==> src/rtl/axis_usb_packetizer_pkg.sv <==
// Shared constants and helpers for the USB bulk-IN packetizer.
// Latency: none (declarations only).
// Backpressure: not applicable.
package axis_usb_packetizer_pkg;

    // Bulk endpoint max packet sizes for high-speed and full-speed links
    localparam int USB_HS_MAX_PKT = 512;
    localparam int USB_FS_MAX_PKT = 64;

    // Idle timer width; keeps at least one bit when the timeout is disabled
    function automatic int idle_width(input int timeout_cycles);
        return (timeout_cycles > 0) ? $clog2(timeout_cycles + 1) : 1;
    endfunction

endpackage

==> src/rtl/axis_usb_packetizer.sv <==
// Splits a byte stream into USB bulk packets: tlast on MAX_PKT bytes, upstream tlast or idle timeout.
// Latency: non-last byte leaves 1 cycle after its successor is accepted; last byte 2 cycles after acceptance.
// Backpressure: two-stage hold/output register; s_axis_tready drops only when both stages are full and m_axis stalls.
module axis_usb_packetizer
    import axis_usb_packetizer_pkg::*;
#(
    parameter bit HIGH_SPEED     = 1'b1,
    parameter int MAX_PKT        = HIGH_SPEED ? USB_HS_MAX_PKT : USB_FS_MAX_PKT,
    parameter int TIMEOUT_CYCLES = 4096
) (
    input  logic       clk,
    input  logic       rst,
    input  logic [7:0] s_axis_tdata,
    input  logic       s_axis_tvalid,
    output logic       s_axis_tready,
    input  logic       s_axis_tlast,
    output logic [7:0] m_axis_tdata,
    output logic       m_axis_tvalid,
    input  logic       m_axis_tready,
    output logic       m_axis_tlast,
    output logic       timeout_flush,
    output logic       pkt_done
);

    localparam int                CNT_W      = $clog2(MAX_PKT);
    localparam int                IDLE_W     = idle_width(TIMEOUT_CYCLES);
    localparam logic [CNT_W-1:0]  CNT_LAST   = CNT_W'(MAX_PKT - 1);
    localparam logic [IDLE_W-1:0] IDLE_LIMIT = IDLE_W'(TIMEOUT_CYCLES);
    localparam bit                TIMEOUT_EN = (TIMEOUT_CYCLES != 0);

    // Stage A holds the newest byte until we know whether it ends a packet
    logic              a_valid;
    logic [7:0]        a_data;
    logic              a_last;
    // Stage B is the output register driving m_axis directly
    logic              b_valid;
    logic [7:0]        b_data;
    logic              b_last;

    logic [CNT_W-1:0]  cnt;
    logic [IDLE_W-1:0] idle;

    logic              b_free;
    logic              accept;
    logic              in_last;
    logic              move;
    logic              fire;

    // Handshake and stage-transfer decisions
    always_comb begin
        b_free        = !b_valid | m_axis_tready;
        s_axis_tready = !a_valid | !b_valid | m_axis_tready;
        accept        = s_axis_tvalid & s_axis_tready;
        in_last       = s_axis_tlast | (cnt == CNT_LAST);
        // A non-last byte only leaves A once a successor proves it is not the last one
        move          = a_valid & b_free & (a_last | accept);
        // A simultaneous accept takes priority over the idle timeout
        fire          = TIMEOUT_EN & a_valid & !a_last & !accept & (idle == IDLE_LIMIT);
    end

    // Stage A load, drain and timeout close, plus the in-packet byte counter
    always_ff @(posedge clk) begin
        if (rst) begin
            a_valid <= 1'b0;
            a_data  <= 8'h00;
            a_last  <= 1'b0;
            cnt     <= '0;
        end else if (accept) begin
            a_valid <= 1'b1;
            a_data  <= s_axis_tdata;
            a_last  <= in_last;
            cnt     <= in_last ? '0 : cnt + 1'b1;
        end else if (move) begin
            a_valid <= 1'b0;
        end else if (fire) begin
            a_last  <= 1'b1;
            cnt     <= '0;
        end
    end

    // Idle timer runs only while a non-last byte waits in A with no new input
    always_ff @(posedge clk) begin
        if (rst) begin
            idle          <= '0;
            timeout_flush <= 1'b0;
        end else begin
            timeout_flush <= fire;
            if (!TIMEOUT_EN || accept || !a_valid || a_last || fire) begin
                idle <= '0;
            end else begin
                idle <= idle + 1'b1;
            end
        end
    end

    // Stage B output register: load from A or drain on a downstream handshake
    always_ff @(posedge clk) begin
        if (rst) begin
            b_valid <= 1'b0;
            b_data  <= 8'h00;
            b_last  <= 1'b0;
        end else if (move) begin
            b_valid <= 1'b1;
            b_data  <= a_data;
            b_last  <= a_last;
        end else if (m_axis_tready) begin
            b_valid <= 1'b0;
        end
    end

    // Output drive and end-of-packet beat indication
    always_comb begin
        m_axis_tvalid = b_valid;
        m_axis_tdata  = b_data;
        m_axis_tlast  = b_last;
        pkt_done      = b_valid & m_axis_tready & b_last;
    end

endmodule

==> config.mk <==
export PLATFORM = ihp-sg13g2
export DESIGN_NAME = axis_usb_packetizer
export DESIGN_NICKNAME = d
export VERILOG_FILES = /design/src/rtl/axis_usb_packetizer_pkg.sv /design/src/rtl/axis_usb_packetizer.sv
export SDC_FILE = /design/constraint.sdc
export NUM_CORES = 1
export LEC_CHECK = 0
export ABC_AREA = 1
export BUFFER_PORTS_ARGS = -buffer_cell sg13g2_buf_2
export CAP_MARGIN = 20
export CORE_MARGIN = 20
export CORE_UTILIZATION = 51
export CTS_BUF_LIST = sg13g2_buf_16
export CTS_CLUSTER_DIAMETER = 30
export DETAILED_ROUTE_END_ITERATION = 7
export PLACE_DENSITY = 0.77
export SKIP_CTS_REPAIR_TIMING = 1
export SLEW_MARGIN = 40
export SYNTH_ARGS = -nofsm -noshare
export SYNTH_HDL_FRONTEND = slang
export SYNTH_SLANG_ARGS = --single-unit
==> constraint.sdc <==
create_clock -name clk -period 1.1 [get_ports clk]
set_input_delay 0.11 -clock clk [delete_from_list [all_inputs] [get_ports clk]]
set_output_delay 0.11 -clock clk [all_outputs]
set_load 0.01 [all_outputs]
==> out/metrics.sh, run 1 <==
ROUTED_WIRELENGTH_MM=6.43
SWITCHING_SHARE_PCT=15.2
DETAIL_ROUTE.WIRELENGTH.METAL2_MM=3.69
SYNTH.YOSYS.WARNINGS=1
FINALSETUPVIOLCOUNT=5
DRT_FIRST_ITER_VIOLATIONS=72
CP_MAX_FO=4
FP.DIEH_UM=123
DETAIL_ROUTE.VIAS_PER_CELL=5.21
HOLD_PATH_CLASS='in -> reg'
ANTENNADIODECOUNT=0
DRV_FANOUT=0
YOSYSSEQAREASHARE_PCT=59.4
TRITONCTS_CLOCK_TREE='done'
FINAL-MAX-SLEW-VIOLATION-COUNT=0
CLKSLEWWORSTSETUPHOLDPATHS_PS=20
MAX-SLEW-MARGIN-REL_PCT=91.4
FLOP_TO_FLOP_SETUP_SLACK_PS=-140
FINAL_PERIOD_MINUS_WORST_SETUP_SLACK_PS=1240
IR_DROP_mV=5.41
PROPORTION_OF_POWER_DRAWN_BY_FLIP_FLOPS_AND_LATCHES_PCT=53.8
DRT_FIRST_PASS_ITERS=6
CLOCK_TREE.ROOT_CELL='sg13g2_buf_16'
WORST_SETUP_PATH_END_KIND='flop'
COREAREA_UM2=6590
NUMBER_OF_MAX_CAPACITANCE_VIOLATIONS_REPORTED=0
AREA.GROWTH.SYNTH_TO_FINAL_PCT=42.7
ANT_NETS=0
POST-ROUTE-DRC-COUNT=0
IO-PIN-COUNT=26
CRITPATHMAXSTAGEDELAY_PS=200
FMAXACHIEVABLE_GHz=0.808
DP.CELLS=309
YS_TYPES=21
FP-ROW-COUNT=21
YS_FF_LATCH=43
DIE-WIDTH_UM=123
WORST_SKEW_PS=5.93
HPWL_MM=4.20
POSTLAYOUTSETUPSLACKWORST_PS=-138
SYNTH_AREA_UM2=3550
MIN_PERIOD_OVER_PERIOD_PCT=113
POWERDENSITY_nW_PER_UM2=809
NETLIST_INSTANCES=216
CTS_MADE_BUFFERS=9
TIMING.CRITICAL_PATH.ARRIVAL_PS=1270
GROUTE.USAGE.OVERALL_PCT=5.44
FINALPOWER_W=0.00409
WORSTMARGINPINSLEW_PS=217
INITIAL_UTILIZATION_PCT=53.8
LAYOUT-DRIVE-GT1-SHARE_PCT=22.3
TAPCELL.INSERTED=0
WORSTPATHCELLLIST='nand3_1 > nor3_2 > nand4_1 > buf_2 > buf_1 > nor4_1 > o21ai_1 > nor2b_1'
GP_CONGESTION=0.569
GRT_PASS1_VIAS=1694
MAX-CLOCK-PATH-BUFFERS=2
SYNTHESIS.AREA_PER_INSTANCE_UM2=16.4
POWER_REPORT.INTERNAL_TOTAL_W=0.00347
GRT_MAX_DEGREE=9
FINALHOLDVIOLCOUNT=0
WORSTSETUPPATHTYPE='reg -> reg'
GRT_FIRST_PASS_WIRELENGTH_MM=9.60
HTREE_NUM_LEVELS=3
TOTAL_LEAKAGE_POWER_nW=139
RSZ0062_AT_GRT='true'
LAYOUTNONFILLERINSTCOUNT=346
VIA_COUNT=1801
CLOCK_SINKS=43
TOTAL_METAL4_WIRELENGTH_AFTER_DETAILED_ROUTING_UM=137
CP-START-KIND='flop'
STATUS='complete, but fails checks'
MAX_STAGE_DELAY_CELL_WORST_PATH='sg13g2_dfrbpq_2'
CLOCK_INSERTION_DELAY_AT_THE_LATER_PIN_OF_THE_SKEW_REPORT_PS=160
COMBINATIONALPOWERSHARE_PCT=4.5
BUFFER_PORTS.INSERTED=25
CP_DATA_REQUIRED_TIME_PS=1130
VIOLATIONS='setup timing'
FP.DIEAREA_UM2=15200
INITIAL_ANTENNA_VIOLATION_COUNT=0
OVERFLOW=0
FINAL_NET_COUNT=354
PWR-SHARE-CLK_PCT=41.6
POST_DRT_WL_PER_CELL_UM=18.6
POWER.SWITCHING_W=0.000623
METAL3_WIRE_LENGTH_MM=2.60
[Yosys cell counts]
cell type,count,area (um2)
sg13g2_tiehi,1,7.26
sg13g2_xnor2_1,3,43.5
sg13g2_nor4_1,3,32.7
sg13g2_nand2_1,29,210
sg13g2_nor2b_1,5,45.4
sg13g2_nand2b_1,3,27.2
sg13g2_nor2b_2,2,25.4
sg13g2_xor2_1,2,29.0
sg13g2_nand3_1,6,54.4
sg13g2_a21oi_1,29,263
sg13g2_buf_2,1,9.07
sg13g2_and3_1,1,12.7
sg13g2_inv_1,26,142
sg13g2_dfrbpq_1,43,2110
sg13g2_nor3_1,11,99.8
sg13g2_nor3_2,2,32.7
sg13g2_buf_1,7,50.8
sg13g2_nor2_1,17,123
sg13g2_o21ai_1,21,191
sg13g2_inv_2,1,7.26
sg13g2_nand4_1,3,32.7
[cells in the final DEF (no fill, tap or decap), types with 8 or more instances in the layout]
cell and n:
sg13g2_tiehi 43, sg13g2_o21ai_1 21, sg13g2_nand2_1 23, sg13g2_buf_1 45
sg13g2_nor2_1 14, sg13g2_inv_1 31, sg13g2_dfrbpq_1 35, sg13g2_buf_16 9
sg13g2_a21oi_1 28, sg13g2_dfrbpq_2 8, sg13g2_nor3_1 8, sg13g2_buf_2 30
[worst max-delay path, delay by kind of cell, from the launching register on]
kind | cells | cell delay, ps
flip-flops | 1 | 200
buffers and inverters | 2 | 180
AND/OR/NAND/NOR | 5 | 600
AO/OA/AOI/OAI | 1 | 120
[layout make-up]
| class | count | area, um2 |
|---|---|---|
| inverter | 27 | 156 |
| timing repair buffer | 80 | 708 |
| clock inverter | 7 | 38.1 |
| multi-input combinational | 137 | 1320 |
| clock buffer | 9 | 408 |
| sequential | 43 | 2120 |
| tie | 43 | 312 |
| fill | 246 | 1530 |
[through the flow]
step | util, % | area (um2) | setup TNS, ps | worst slack [ps] | hold WS [ps]
5_1_grt | 76.7 | 5060 | -2330 | -230 | 128
3_5_place_dp | 65.0 | 4280 | -141 | -46.4 | 277
3_3_place_gp | 65.0 | 4280 | 0 | 18.1 | 268
4_1_cts | 71.7 | 4730 | -275 | -71.7 | 114
6_report | 76.7 | 5060 | -317 | -138 | 124
2_1_floorplan | - | 3870 | -39.5 | -24.0 | 246
[flip-flops by register name, summed over array words and instances, names as in the netlist]
| register | flops |
|---|---|
| cnt | 9 |
| m_axis_tvalid | 1 |
| a_data | 8 |
| idle | 13 |
| timeout_flush | 1 |
| m_axis_tlast | 1 |
| a_last | 1 |
| a_valid | 1 |
| m_axis_tdata | 8 |
[power groups by stage]
stage          clock network (W)  logic (W)  registers [W]
3_5_place_dp                   0   0.000150        0.00221
3_3_place_gp                   0   0.000147        0.00221
6_report                 0.00170   0.000185        0.00220
4_1_cts                  0.00172   0.000153        0.00220
2_1_floorplan                  0  0.0000861        0.00222
5_1_grt                  0.00177   0.000208        0.00220
[logic make-up after synthesis]
| group | synth area share [%] |
|---|---|
| compound gates | 12.8 |
| xor+xnor | 2.05 |
| buf+inv | 5.89 |
| flops | 59.4 |
| other cells | 0.205 |
| simple gates | 19.7 |
[worst paths after layout]
| check | from | endpoint | cells after the start |
|---|---|---|---|
| worst min-delay path | rst | cnt[0] | 2 |
| worst max register to register | idle[0] | idle[11] | 8 |
| worst min register to register | idle[0] | idle[0] | 1 |
| worst max-delay path | idle[0] | idle[11] | 8 |
[routing by layer]
| layer | share of wire [%] | vias up | track usage (%) |
|---|---|---|---|
| Metal4 | 2.1 | 0 | 0 |
| Metal2 | 57 | 802 | 14.8 |
| Metal1 | - | 963 | - |
| Metal5 | 0 | - | 0 |
| Metal3 | 41 | 36 | 7.86 |
Note: power is estimated with default switching activity, not from simulation.
==> run 2: changes to the inputs <==
--- a/config.mk
+++ b/config.mk
@@ -15,6 +15,7 @@
 export DETAILED_ROUTE_END_ITERATION = 7
 export PLACE_DENSITY = 0.77
 export SKIP_CTS_REPAIR_TIMING = 1
+export SKIP_LAST_GASP = 1
 export SLEW_MARGIN = 40
 export SYNTH_ARGS = -nofsm -noshare
 export SYNTH_HDL_FRONTEND = slang
==> out/metrics.sh, run 2 (synthesized netlist as in run 1, its figures left out) <==
STATUS='complete, but fails checks'
VIOLATIONS='setup timing'
LAYOUT-DRIVE-GT1-SHARE_PCT=22.0  # -0.29 points
GRT_PASS1_VIAS=1694  # unchanged
DIE-WIDTH_UM=123  # unchanged
AREA.SEQUENTIAL_UM2=2120  # unchanged
BUSIEST_LAYER='Metal2'
TRITONCTS_CLOCK_TREE='done'
FP.DIEAREA_UM2=15200  # unchanged
FINAL-MAX-SLEW-VIOLATION-COUNT=0  # unchanged
FMAXACHIEVABLE_GHz=0.808  # about the same
FILLER_CELL_COUNT=246  # unchanged
NUMBER_OF_MAX_CAPACITANCE_VIOLATIONS_REPORTED=0  # unchanged
SETUP-TNS-FINAL_PS=-317  # +0.519 ps
POST-ROUTE-DRC-COUNT=0  # unchanged
DRT_FIRST_ITER_VIOLATIONS=81  # +13%
RSZ0062_AT_GRT='true'
ANTENNADIODECOUNT=0  # unchanged
CLOCK_INSERTION_DELAY_AT_THE_LATER_PIN_OF_THE_SKEW_REPORT_PS=160  # about the same
GROUTE.USAGE.OVERALL_PCT=5.44  # unchanged
WORSTMARGINPINSLEW_PS=217  # -0.00691 ps
HPWL_MM=4.20  # unchanged
DPL_WORST_SLACK_PS=-46.4  # unchanged
DETAIL_ROUTE.VIAS_PER_CELL=5.22  # +0.22%
GRT_USE_METAL4_PCT=0  # unchanged
REG.LARGEST.LIST='idle x13, cnt x9'
CLKSLEWWORSTSETUPHOLDPATHS_PS=20  # about the same
START_POINT_OF_THE_CRITICAL_PATH='idle[0]'
CLOCK_SINKS=43  # unchanged
GRT_FIRST_PASS_WIRELENGTH_MM=9.60  # unchanged
BUFFER_PORTS.INSERTED=25  # unchanged
LARGEST_REG_FLOPS=13  # unchanged
LARGEST-REGISTER='idle'
ROUTED_WIRELENGTH_MM=6.42  # about the same
WORSTSETUPPATHTYPE='reg -> reg'
GRT_MAX_DEGREE=9  # unchanged
DRV_FANOUT=0  # unchanged
WORST_SETUP_PATH_END_KIND='flop'
WORST_SKEW_PS=5.92  # -0.00446 ps
COREAREA_UM2=6590  # unchanged
HOLD_PATH_CLASS='in -> reg'
AREA.GROWTH.SYNTH_TO_FINAL_PCT=42.5
HTREE_NUM_LEVELS=3  # unchanged
INITIAL_ANTENNA_VIOLATION_COUNT=0  # unchanged
LAYOUT_COMMON_CELLS='sg13g2_buf_1, sg13g2_tiehi, sg13g2_dfrbpq_1, sg13g2_inv_1, sg13g2_buf_2'
FP-ROW-COUNT=21  # unchanged
ANT_NETS=0  # unchanged
MOST_COMMON_CELL_AFTER_LAYOUT_FILL_AND_TAPS_ASIDE='sg13g2_buf_1'
FP.DIEH_UM=123  # unchanged
HOLD_START='rst'
MAX-CLOCK-PATH-BUFFERS=2  # unchanged
IR_DROP_mV=5.41  # unchanged
CP-START-KIND='flop'
TIMING.CRITICAL_PATH.ARRIVAL_PS=1270  # about the same
TAPCELL.INSERTED=0  # unchanged
FINAL_PERIOD_MINUS_WORST_SETUP_SLACK_PS=1240  # -0.00400 ps
FINALHOLDVIOLCOUNT=0  # unchanged
CP_MAX_FO=4  # unchanged
POST_DRT_WL_PER_CELL_UM=18.6  # about the same
POSTLAYOUTSETUPSLACKWORST_PS=-138  # +0.00400 ps
R2R-START='idle[0]'
FINALSETUPVIOLCOUNT=5  # unchanged
MULTIINPUTGATEAREA_UM2=1310  # -0.41%
FINAL_NET_COUNT=354  # unchanged
CLOCK_TREE.ROOT_CELL='sg13g2_buf_16'
MIN_PERIOD_OVER_PERIOD_PCT=113  # about the same
GR_UTIL_METAL2_PCT=14.8  # unchanged
OVERFLOW=0  # unchanged
CP_DATA_REQUIRED_TIME_PS=1130  # about the same
GP_CONGESTION=0.569  # unchanged
INITIAL_UTILIZATION_PCT=53.8  # unchanged
DRT_FIRST_PASS_ITERS=6  # unchanged
MAX-SLEW-MARGIN-REL_PCT=91.4  # about the same
VIA_COUNT=1805  # +0.22%
GROUTE.LAYER.METAL3.USAGE_PCT=7.86  # unchanged
CTS_MADE_BUFFERS=9  # unchanged
TOTAL_LEAKAGE_POWER_nW=139  # +0.20%
IO-PIN-COUNT=26  # unchanged
POWERDENSITY_nW_PER_UM2=809  # +0.11%
## run 2: cell count changes in the layout (fill, tap and decap cells not counted)
| cell | previous run | this run |
|---|---|---|
| sg13g2_a21oi_2 | 1 | 0 |
| sg13g2_a21oi_1 | 28 | 29 |
## run 2: per-layer routing
metal | vias to the layer above | routed length, um
Metal1 | 964 | -
Metal2 | 805 | 3680
Metal3 | 36 | 2600
Metal4 | 0 | 137
Metal5 | - | 0
## run 2: where the power goes
group	total, W	internal (W)	switching, W
logic	0.000185	0.0000750	0.000110
registers	0.00220	0.00219	0.0000156
clock network	0.00170	0.00121	0.000497
## run 2: path summary, 6_finish.rpt
kind	to	slack [ps]	depth (start not counted)
worst max-delay path	idle[11]	-140	8
worst min-delay path	cnt[0]	120	2
worst max register to register	idle[11]	-140	8
worst min register to register	idle[0]	280	1
## run 2: through the flow
step / instances / instance area [um2] / utilization (%) / hold slack (ps) / total power [W]
finish: 346 / 5050 / 76.7 / 119 / 0.00409
global route: 346 / 5050 / 76.7 / 123 / 0.00418
CTS: 325 / 4730 / 71.7 / 114 / 0.00407
detailed placement: 309 / 4280 / 65.0 / 277 / 0.00236
global placement: 309 / 4280 / 65.0 / 268 / 0.00236
floorplan: 258 / 3870 / - / 246 / 0.00230
## run 2: cell type report
class / instances / area share (%)
multi-input combinational: 137 / 25.9
sequential: 43 / 42.0
timing repair buffer: 80 / 14.0
inverter: 27 / 3.09
clock buffer: 9 / 8.08
clock inverter: 7 / 0.754
tie: 43 / 6.18
## run 2: critical path, stage by stage, from the launching register on
cell and delay [ps]:
sg13g2_dfrbpq_2 200, sg13g2_nand3_1 110, sg13g2_nor3_2 100, sg13g2_nand4_1 130, sg13g2_buf_2 110, sg13g2_buf_1 70
sg13g2_nor4_1 180, sg13g2_o21ai_1 120, sg13g2_nor2b_1 80
